<file path="src/rtl/color_game_ctrl.sv">
`default_nettype none
// ============================================================================
//  Module      : color_game_ctrl
//  Description : Round sequencer for the colour-match game. Requests a new
//                colour from the LFSR generator, captures it as the round
//                target, times the player's guess, and tracks score and lives
//                until the game is won or all lives are spent.
//  Revision    : 1.0  initial release
// ============================================================================
module color_game_ctrl #(
    parameter int ROUND_TIME = 5,   // seconds allowed per guess (1..15)
    parameter int LIVES      = 3,   // misses allowed per game (1..7)
    parameter int WIN_SCORE  = 20   // hits needed to win (1..255)
) (
    input  logic       clk1Hz,
    input  logic       rst,
    input  logic       start,
    input  logic [2:0] guess,
    input  logic       guess_valid,
    input  logic [2:0] color,
    output logic       change,
    output logic [2:0] target,
    output logic [3:0] timer,
    output logic [7:0] score,
    output logic [2:0] lives,
    output logic       hit_led,
    output logic       miss_led,
    output logic       game_over,
    output logic       win,
    output logic [2:0] state
);

    // Debug/display codes are fixed: the score/LED board decodes them directly.
    typedef enum logic [2:0] {
        IDLE = 3'd0,
        NEXT = 3'd1,
        SHOW = 3'd2,
        WAIT = 3'd3,
        HIT  = 3'd4,
        MISS = 3'd5,
        OVER = 3'd6
    } state_t;

    // The timer counts down to zero inclusive, so a round lasts ROUND_TIME cycles.
    localparam logic [3:0] c_TIMER_LOAD = 4'(ROUND_TIME - 1);
    localparam logic [2:0] c_LIVES      = 3'(LIVES);
    localparam logic [7:0] c_WIN_SCORE  = 8'(WIN_SCORE);
    localparam logic [2:0] c_BLACK      = 3'b000;

    state_t     r_state;
    logic [2:0] r_target;
    logic [3:0] r_timer;
    logic [7:0] r_score;
    logic [2:0] r_lives;
    logic       r_win;

    state_t     w_state_nxt;
    logic [2:0] w_target_nxt;
    logic [3:0] w_timer_nxt;
    logic [7:0] w_score_nxt;
    logic [2:0] w_lives_nxt;
    logic       w_win_nxt;

    // Score never exceeds WIN_SCORE-1 before a hit, so 8 bits cannot wrap here.
    logic [7:0] w_score_inc;
    logic       w_guess_match;

    assign w_score_inc   = r_score + 8'd1;
    assign w_guess_match = (guess == r_target);

    // State and game registers; rst returns to IDLE immediately, not on a clock.
    always_ff @(posedge clk1Hz or posedge rst) begin
        if (rst) begin
            r_state  <= IDLE;
            r_target <= 3'd0;
            r_timer  <= 4'd0;
            r_score  <= 8'd0;
            r_lives  <= 3'd0;
            r_win    <= 1'b0;
        end else begin
            r_state  <= w_state_nxt;
            r_target <= w_target_nxt;
            r_timer  <= w_timer_nxt;
            r_score  <= w_score_nxt;
            r_lives  <= w_lives_nxt;
            r_win    <= w_win_nxt;
        end
    end

    // Next-state and register-update decisions; everything holds unless a state acts on it.
    always_comb begin
        w_state_nxt  = r_state;
        w_target_nxt = r_target;
        w_timer_nxt  = r_timer;
        w_score_nxt  = r_score;
        w_lives_nxt  = r_lives;
        w_win_nxt    = r_win;

        case (r_state)
            IDLE: begin
                // No round is active, so no target is shown.
                w_target_nxt = 3'd0;
                if (start) begin
                    w_state_nxt = NEXT;
                    w_score_nxt = 8'd0;
                    w_lives_nxt = c_LIVES;
                    w_win_nxt   = 1'b0;
                end
            end

            NEXT: begin
                // The generator advances on this edge; its new colour is seen in SHOW.
                w_state_nxt = SHOW;
            end

            SHOW: begin
                if (color == c_BLACK) begin
                    // Black cannot be matched by the player: draw again, free of charge.
                    w_state_nxt = NEXT;
                end else begin
                    w_target_nxt = color;
                    w_timer_nxt  = c_TIMER_LOAD;
                    w_state_nxt  = WAIT;
                end
            end

            WAIT: begin
                // A guess on the final second still counts, so it outranks timeout.
                if (guess_valid) begin
                    w_state_nxt = w_guess_match ? HIT : MISS;
                end else if (r_timer == 4'd0) begin
                    w_state_nxt = MISS;
                end else begin
                    w_timer_nxt = r_timer - 4'd1;
                end
            end

            HIT: begin
                w_score_nxt = w_score_inc;
                if (w_score_inc == c_WIN_SCORE) begin
                    w_state_nxt = OVER;
                    w_win_nxt   = 1'b1;
                end else begin
                    w_state_nxt = NEXT;
                end
            end

            MISS: begin
                w_lives_nxt = r_lives - 3'd1;
                if (r_lives == 3'd1) begin
                    w_state_nxt = OVER;
                    w_win_nxt   = 1'b0;
                end else begin
                    w_state_nxt = NEXT;
                end
            end

            OVER: begin
                // Final score, lives, result and target stay on the display until restart.
                if (start) begin
                    w_state_nxt = NEXT;
                    w_score_nxt = 8'd0;
                    w_lives_nxt = c_LIVES;
                    w_win_nxt   = 1'b0;
                end
            end

            default: begin
                // Unused code 7 recovers to IDLE.
                w_state_nxt = IDLE;
            end
        endcase
    end

    // Per-state strobes decoded from the state register so they are glitch-free.
    always_comb begin
        change    = 1'b0;
        hit_led   = 1'b0;
        miss_led  = 1'b0;
        game_over = 1'b0;
        case (r_state)
            NEXT:    change    = 1'b1;
            HIT:     hit_led   = 1'b1;
            MISS:    miss_led  = 1'b1;
            OVER:    game_over = 1'b1;
            default: ;
        endcase
    end

    assign target = r_target;
    assign timer  = r_timer;
    assign score  = r_score;
    assign lives  = r_lives;
    assign win    = r_win;
    assign state  = r_state;

endmodule
`default_nettype wire

</file>
<file path="config.mk">
export PLATFORM = asap7
export DESIGN_NAME = color_game_ctrl
export DESIGN_NICKNAME = d
export VERILOG_FILES = /design/src/rtl/color_game_ctrl.sv
export SDC_FILE = /design/constraint.sdc
export NUM_CORES = 1
export LEC_CHECK = 0
export BUFFER_PORTS_ARGS = -buffer_cell BUFx2_ASAP7_75t_R
export CAP_MARGIN = 10
export CORE_MARGIN = 1
export CORE_UTILIZATION = 49
export CORNER = TC
export CTS_CLUSTER_SIZE = 12
export DETAILED_ROUTE_END_ITERATION = 6
export GPL_TIMING_DRIVEN = 0
export PLACE_DENSITY = 0.88
export SETUP_SLACK_MARGIN = 2.0
export SLEW_MARGIN = 20
export SYNTH_ARGS = -nofsm -noshare
export SYNTH_HDL_FRONTEND = slang
export SYNTH_SLANG_ARGS = --single-unit
</file>
<file path="constraint.sdc">
# times in ps, capacitances in fF
create_clock -name clk1Hz -period 250 [get_ports clk1Hz]
set_input_delay 75 -clock clk1Hz [delete_from_list [all_inputs] [get_ports clk1Hz]]
set_output_delay 75 -clock clk1Hz [all_outputs]
set_load 5 [all_outputs]
</file>
==> results.tsv, run 1 <==
metric	value	unit
peak supply drop	10.69	mV
failing checks	negative setup slack	
DRT Pass-1 Iters	3	
Port Buf Inserts	35	
largest net degree at the start of global routing	23	
DR WL/cell	1.670	um
Psw	0.0003449	W
share of power burned in registers	19.5	%
CTS Root Cell	BUFx2	
Placed Cells	255	
commonest cells after routing, fill and taps aside	BUFx3, BUFx2, DFFASRHQNx1, TIEHIx1, INVx1	
n_diodes	0	
Via density	6.130	
Comb power frac	73.5	%
sequential fraction of the synthesis area	41.12	%
core area	39.57	sq um
Final Skew	5.281	ps
worst setup path class	reg2out	
die area	71.12	sq um
Detailed Place HPWL	313.4	um
RSZ-0062 raised after global routing	yes	
Vias	1839	
leakage	27.74	nW
mapped cell area	20.28	sq um
worst hold path depth	1	
worst slew pin tran	188.3	ps
status	finished with violations	
CTS Buf Count	3	
vias in the first global route	1728	
CP Data Required Time	175	ps
maximum achievable frequency	3278	MHz
die height	8.433	um
Final Setup Violations	17	
chip width	8.433	um
Final WS setup	-55.07	ps
ANT nets after route	0	
# IOs	36	
critical-path maximum fanout	3	
PD cells	26610	nW/um^2
Slew Viols, Final	0	
Post-Syn Area per Cell	0.1326	sq um
Starting Density	51.25	%
GP Congestion	0.5361	
Synth Warn #	1	
CTS H-tree lvls	1	
layout filler cell count	186	
maxcap violations	0	
Int Power	0.0004641	W
Yosys cell types	28	
Worst-Skew Late Latency	48	ps
Hold Buf Count CTS	0	
final wirelength	501	um
# DRC	0	
share of layout cells above drive strength 1	49.21	%
deepest clock path buffer count	2	
final hold vios	0	
CTS tree	done	
sw frac	42.63	%
top_reg_cell synth	DFFASRHQNx1	
clk sink count	22	
Slew HR	41.15	%
Synth-to-Final Area Change	49.89	%
clk slew on worst S/H paths	39	ps
DRT iter0 DRCs	25	
Final min period	305.1	ps
Total GRT Usage	8.372	%
Finished Layout Cells	300	
global route overflow	0	
first-pass GRT wire length	758	um
crit start category	flip-flop	
Cell Rows	23	
Cells after Synth	153	
Final period util	122.0	%
Setup TNS	-466.1	ps
register bit total from synthesis	22	
CP endpoint kind	output pin	
Min-Delay Path Class	reg2reg	
clock share of power	7.0	%
arrival time worst endpoint	230	ps
most common cell after layout, fill and taps aside	BUFx3	
Final nets	265	
worst r2r path cells	6	
asr flop ratio synth	100.0	%
[cells in the mapped netlist (all sizes together) (2+ instances only)]
| master | n | area, sq um |
|---|---|---|
| BUF | 5 | 0.5978 |
| OAI21 | 8 | 0.9331 |
| AND3 | 5 | 0.4374 |
| OR3 | 14 | 1.225 |
| AND4 | 7 | 0.7290 |
| NOR2 | 2 | 0.1750 |
| AO21 | 10 | 0.8748 |
| OA211 | 2 | 0.2333 |
| OR4 | 4 | 0.4082 |
| DFFASRHQN | 22 | 8.340 |
| INV | 27 | 1.283 |
| AO32 | 5 | 0.5832 |
| OA21 | 12 | 1.225 |
| AOI21 | 5 | 0.5832 |
| XOR2 | 4 | 0.6415 |
| AND2 | 6 | 0.5249 |
| NAND2 | 10 | 0.9331 |
[worst max-delay path: stages, from the launching register on]
cell and delay, ps:
DFFASRHQNx1 83, BUFx3 30, OR3x1 35, INVx2 14
BUFx6f 20
[power groups by stage]
stage | clock network [W] | logic [W] | registers (W)
6_report | 0.0000570 | 0.000594 | 0.000158
5_1_grt | 0.0000595 | 0.000611 | 0.000159
4_1_cts | 0.0000575 | 0.000543 | 0.000156
3_5_place_dp | 0 | 0.000424 | 0.000169
3_3_place_gp | 0 | 0.000419 | 0.000169
2_1_floorplan | 0 | 0.000354 | 0.000165
[state kept, by name, summed over array words and instances, names as in the netlist]
register	flops
score	8
timer	4
lives	3
state	3
target	3
win	1
[logic make-up (layout without fill, tap and decap cells)]
| kind of cell | count (synthesis) | count (layout) | synth area share, % |
|---|---|---|---|
| XOR/XNOR | 4 | 4 | 3.163 |
| adder cells (fa/ha/maj) | 1 | 1 | 0.6470 |
| other | 1 | 22 | 0.2157 |
| buffers and inverters | 32 | 112 | 9.274 |
| AO/OA/AOI/OAI | 42 | 42 | 21.85 |
| flip-flops | 22 | 22 | 41.12 |
| AND/OR/NAND/NOR | 51 | 51 | 23.72 |
[cell type report]
class / instances / area, sq um / share of cell area [%]
clock buffer: 4 / 0.3937 / 1.295
tap: 46 / 1.341 / 4.412
timing repair buffer: 76 / 7.144 / 23.50
inverter: 27 / 1.400 / 4.604
multi-input combinational: 98 / 10.16 / 33.43
tie: 22 / 0.9623 / 3.165
buffer: 5 / 0.6561 / 2.158
sequential: 22 / 8.340 / 27.43
[stage by stage]
step	hold WS [ps]	total power, W	utilization, %	area, sq um	setup WS (ps)
3_3_place_gp	60.27	0.0005884	63.63	25.18	-23.31
6_report	59.60	0.0008091	76.82	30.40	-55.07
3_5_place_dp	60.96	0.0005936	63.63	25.18	-21.11
4_1_cts	58.90	0.0007567	73.54	29.10	-48.30
5_1_grt	60.04	0.0008301	76.82	30.40	-58.62
2_1_floorplan	57.10	0.0005188	-	21.29	-1.430
[worst paths after layout]
check	start	endpoint	slack, ps
worst max-delay path	state[0]$_DFFE_PP0P_	miss_led	-55
worst min-delay path	timer[3]$_DFFE_PP0P_	timer[3]$_DFFE_PP0P_	60
worst max register to register	state[0]$_DFFE_PP0P_	timer[1]$_DFFE_PP0P_	-42
worst min register to register	timer[3]$_DFFE_PP0P_	timer[3]$_DFFE_PP0P_	60
max in group asynchronous	rst	target[0]$_DFFE_PP0P_	149
min in group asynchronous	rst	score[3]$_DFFE_PP0P_	69
[what timing repair did]
action | 4_1_cts | 5_1_grt
gates resized for setup | 35 | 13
setup buffers | 31 | 11
pin swaps | 11 | 8
endpoints found under the setup margin | 27 | 26
[layer usage]
layer  wire (um)  GRT usage [%]
M4            55          3.241
M3           271          18.81
M6             0              0
M5             9          1.827
M2           164          16.68
M7             0              0
Note: power is estimated with default switching activity, not from simulation.
==> run 2, diff against run 1 <==
- SETUP_SLACK_MARGIN: 2.0 -> unset
==> run 2 against run 1 <==
Effect of this change:
- the run still ends with negative setup slack unresolved
- setup slack worse by 2.2 ps
- first-iteration DRC count up 24%
- sequential share of layout area down 0.31 points
- sequential cell count unchanged
- hold slack worse by 1.6 ps
- count of clock-buffer cells in the layout unchanged
- total power up 2.4%
- wire length down 0.60%
- die area unchanged
- fmax down 0.73%
- largest cell class unchanged
- highest routed layer unchanged
==> results.tsv, run 2 (synthesis gave the netlist of run 1 again) <==
metric	value	unit
Largest register FFs	8	
Final nets	266	
share of power burned in registers	19.0	%
Final period util	122.9	%
largest net degree at the start of global routing	23	
clk slew on worst S/H paths	38	ps
cell area after layout	30.75	sq um
Psw	0.0003499	W
Via density	6.209	
final design utilization	77.71	%
maximum achievable frequency	3254	MHz
Cell Rows	23	
Int Power	0.0004785	W
Worst-Skew Late Latency	49	ps
commonest cells after routing, fill and taps aside	BUFx3, BUFx2, DFFASRHQNx1, TIEHIx1, INVx1	
Total GRT Usage	8.274	%
crit path cell chain	BUFx3, OR3x1, INVx2, BUFx6f	
CP endpoint kind	output pin	
most common cell after layout, fill and taps aside	BUFx3	
Starting Density	51.25	%
CTS Buf Count	3	
first-pass GRT wire length	748	um
failing checks	negative setup slack	
reg2reg setup slack	-30	ps
Slew HR	41.51	%
PD cells	26940	nW/um^2
worst path buffer plus inverter count	3	
crit start category	flip-flop	
final wirelength	498	um
HP Start	timer[3]$_DFFE_PP0P_	
Detailed Place HPWL	296.9	um
CTS tree	done	
Synth-to-Final Area Change	51.62	%
Setup TNS	-406.3	ps
arrival time worst endpoint	232	ps
Final min period	307.3	ps
core area	39.57	sq um
Vias	1869	
Final WS setup	-57.31	ps
Slew Viols, Final	0	
global route overflow	0	
deepest clock path buffer count	2	
GP Congestion	0.5242	
CP Data Required Time	175	ps
critical-path maximum fanout	4	
worst hold path depth	1	
vias in the first global route	1718	
Port Buf Inserts	35	
die area	71.12	sq um
worst flop-to-flop path startpoint	state[2]$_DFFE_PP0P_	
clock share of power	7.1	%
clk sink count	22	
DRT Pass-1 Iters	4	
reg-to-reg endpoint	timer[1]$_DFFE_PP0P_	
ANT nets after route	0	
worst slew pin tran	187.2	ps
die height	8.433	um
Comb power frac	74.0	%
status	finished with violations	
leakage	28.28	nW
slowest stage delay, CP	84	ps
CTS Root Cell	BUFx2	
# DRC	0	
n_diodes	0	
Final Skew	4.759	ps
maxcap violations	0	
CTS H-tree lvls	1	
area post-placement	25.18	sq um
Min-Delay Path Class	reg2reg	
worst setup path class	reg2out	
share of layout cells above drive strength 1	49.80	%
RSZ-0062 raised after global routing	yes	
DR WL/cell	1.654	um
# IOs	36	
Hold EP	timer[3]$_DFFE_PP0P_	
chip width	8.433	um
final hold vios	0	
DRT iter0 DRCs	31	
worst r2r path cells	7	
Critical-path top delay cell	DFFASRHQNx1	
sw frac	42.24	%
Final Setup Violations	19	
peak supply drop	10.63	mV
cell class contributing the biggest share of worst-path delay	flip-flops	
run 2: timing repair:
| item | CTS | global route |
|---|---|---|
| resized for setup | 25 | 24 |
| setup endpoints to repair | 24 | 35 |
| setup buffers | 34 | 10 |
| hold buffers | 0 | 0 |
| pin swaps | 14 | 13 |
run 2: through the flow:
stage	total power [W]	instances	setup WS [ps]	hold WS, ps
floorplan	0.0005188	174	-1.430	57.10
global placement	0.0005877	255	-20.35	59.08
detailed placement	0.0005904	255	-20.38	60.37
CTS	0.0007636	293	-51.67	58.30
global route	0.0008498	301	-61.21	59.63
finish	0.0008285	301	-57.31	57.98
run 2: layout make-up:
type | count | area (sq um)
buffer | 4 | 0.5832
sequential | 22 | 8.340
multi-input combinational | 98 | 10.21
tap | 46 | 1.341
timing repair buffer | 78 | 7.523
inverter | 27 | 1.400
tie | 22 | 0.9623
clock buffer | 4 | 0.3937
fill | 178 | 8.821
run 2: how the worst max path moves through the flow:
stage	startpoint	to	slack, ps	depth (start not counted)
2_1_floorplan	score[1]$_DFFE_PP0P_	score[7]$_DFFE_PP0P_	-1	4
3_3_place_gp	state[0]$_DFFE_PP0P_	hit_led	-20	5
3_5_place_dp	state[0]$_DFFE_PP0P_	hit_led	-20	5
4_1_cts	state[0]$_DFFE_PP0P_	miss_led	-52	4
5_1_grt	state[0]$_DFFE_PP0P_	miss_led	-61	4
6_report	state[0]$_DFFE_PP0P_	miss_led	-57	4
run 2: power by group through the flow:
stage | sequential (W) | clock [W] | combinational (W)
after floorplan | 0.000165 | 0 | 0.000354
after global placement | 0.000169 | 0 | 0.000419
after detailed placement | 0.000170 | 0 | 0.000420
after CTS | 0.000158 | 0.0000578 | 0.000548
after global routing | 0.000159 | 0.0000601 | 0.000631
final | 0.000157 | 0.0000584 | 0.000613
run 2: per-layer routing:
layer  vias up  wire, um  global-route usage, %
M1         707         -                      -
M2        1001       166                  17.59
M3         137       260                  17.51
M4          24        51                  2.521
M5           0        20                  2.710
M6           0         0                      0
M7           -         0                      0
==> run 3, diff against run 2 <==
- CORE_UTILIZATION: 49 -> 50
- CTS_BUF_LIST: unset -> BUFx4_ASAP7_75t_R
- PLACE_DENSITY: 0.88 -> 0.89
- REMOVE_ABC_BUFFERS: unset -> 1
==> run 3 against run 2 <==
Effect of this change:
- the flow still finishes with violations (negative setup slack)
- first-iteration DRC count increased by 32%
- sequential cell count unchanged
- sequential power about the same
- utilization increased by 3.1 points
- via count increased by 5.2%
- clock skew decreased by 2.3 ps
- count of clock-buffer cells in the layout decreased by 1
==> results.tsv, run 3 (synthesis gave the netlist of run 1 again) <==
metric	value	unit
Psw	0.0003649	W
RSZ-0062 raised after global routing	yes	
peak supply drop	10.92	mV
PD cells	27600	nW/um^2
clock share of power	6.0	%
CTS H-tree lvls	1	
leakage	29.45	nW
sw frac	41.71	%
Starting Density	51.69	%
Int Power	0.0005100	W
Setup TNS	-320.5	ps
Detailed Place HPWL	291.9	um
Via density	6.322	
core area	39.23	sq um
n_diodes	0	
worst setup path class	reg2out	
clk sink count	22	
GP Congestion	0.5056	
Final min period	297.1	ps
deepest clock path buffer count	2	
Comb power frac	76.0	%
Min-Delay Path Class	reg2reg	
# DRC	0	
Worst path depth	5	
CTS Buf Count	3	
largest net degree at the start of global routing	23	
share of layout cells above drive strength 1	50.94	%
Slew Viols, Final	0	
critical-path maximum fanout	4	
Final period util	118.8	%
Final WS setup	-47.07	ps
worst path buffer plus inverter count	4	
crit start category	flip-flop	
first-pass GRT wire length	772	um
cell area after layout	31.70	sq um
vias in the first global route	1754	
Vias	1966	
worst r2r path cells	7	
final wirelength	561	um
global route overflow	0	
layout filler cell count	175	
die height	8.368	um
die area	70.02	sq um
# IOs	36	
worst hold path depth	1	
final hold vios	0	
failing checks	negative setup slack	
maximum achievable frequency	3366	MHz
Final nets	277	
CTS tree	done	
DRT iter0 DRCs	41	
Cell Rows	23	
chip width	8.368	um
area post-placement	24.49	sq um
Port Buf Inserts	35	
share of power burned in registers	17.9	%
CTS Root Cell	BUFx4	
crit path cell chain	BUFx3, INVx4, OR3x2, INVx4, BUFx6f	
worst slew pin tran	190.5	ps
maxcap violations	0	
Placed Cells	250	
arrival time worst endpoint	222	ps
Slew HR	40.46	%
Synth-to-Final Area Change	56.29	%
slowest stage delay, CP	66	ps
Hold Buf Count CTS	0	
Largest register FFs	8	
clk slew on worst S/H paths	23	ps
Critical-path top delay cell	DFFASRHQNx1	
most common cell after layout, fill and taps aside	BUFx3	
Final Skew	2.455	ps
final design utilization	80.79	%
most used cell, CP	INVx4	
Total GRT Usage	8.708	%
DRT Pass-1 Iters	4	
Worst-Skew Late Latency	53	ps
CP Data Required Time	175	ps
Final Setup Violations	20	
cell class contributing the biggest share of worst-path delay	flip-flops	
DR WL/cell	1.804	um
Finished Layout Cells	311	
status	finished with violations	
ANT nets after route	0	
total power	0.0008749	W
commonest cells after routing, fill and taps aside	BUFx3, DFFASRHQNx1, TIEHIx1, INVx1, BUFx2	
CP endpoint kind	output pin	
==> run 3: cell type report <==
| cell class | instances | area [sq um] | area share [%] |
|---|---|---|---|
| multi-input combinational | 98 | 10.22 | 32.24 |
| timing repair buffer | 93 | 9.171 | 28.93 |
| sequential | 22 | 8.340 | 26.31 |
| inverter | 27 | 1.356 | 4.278 |
| tap | 46 | 1.341 | 4.232 |
| tie | 22 | 0.9623 | 3.036 |
| clock buffer | 3 | 0.3062 | 0.9660 |
==> run 3: routing by layer <==
layer  GRT usage, %  routed length (um)  vias to the layer above
M7                0                   0                        -
M6                0                   0                        0
M5            2.541                  19                        0
M4            2.662                  62                       23
M3            18.57                 301                      142
M2            18.68                 178                     1073
M1                -                   -                      728
==> run 3: worst paths after layout <==
| kind | slack (ps) | startpoint | to |
|---|---|---|---|
| max reg2reg | -21 | state[2]$_DFFE_PP0P_ | timer[1]$_DFFE_PP0P_ |
| min in group asynchronous | 66 | rst | score[0]$_DFFE_PP0P_ |
| max | -47 | state[0]$_DFFE_PP0P_ | hit_led |
| max in group asynchronous | 153 | rst | lives[2]$_DFFE_PP0P_ |
| min | 62 | timer[3]$_DFFE_PP0P_ | timer[3]$_DFFE_PP0P_ |
| min reg2reg | 62 | timer[3]$_DFFE_PP0P_ | timer[3]$_DFFE_PP0P_ |
==> run 3: what timing repair did <==
item / CTS / global route
pin swaps: 11 / 15
resized for setup: 28 / 29
setup buffers: 43 / 18
setup endpoints to repair: 40 / 25
==> run 3: stage by stage <==
step	hold WS (ps)	setup slack, ps
5_1_grt	63.21	-51.01
2_1_floorplan	57.10	-54.09
6_report	61.91	-47.07
4_1_cts	61.30	-46.34
3_3_place_gp	60.54	-84.50
3_5_place_dp	61.97	-85.35
==> run 3: power by group through the flow <==
stage	registers [W]	clock network, W	logic (W)
after floorplan	0.000184	0	0.000310
after global placement	0.000192	0	0.000369
after detailed placement	0.000193	0	0.000372
after CTS	0.000155	0.0000523	0.000550
after global routing	0.000158	0.0000550	0.000683
final	0.000157	0.0000529	0.000665
==> run 3: worst reg2reg max path, stage by stage, from the launching register on <==
cell and delay (ps):
DFFASRHQNx1 64, BUFx3 29, INVx4 12, BUFx6f 18, OR5x2 61, NAND2x2 23
AND3x1 28, OA21x2 22
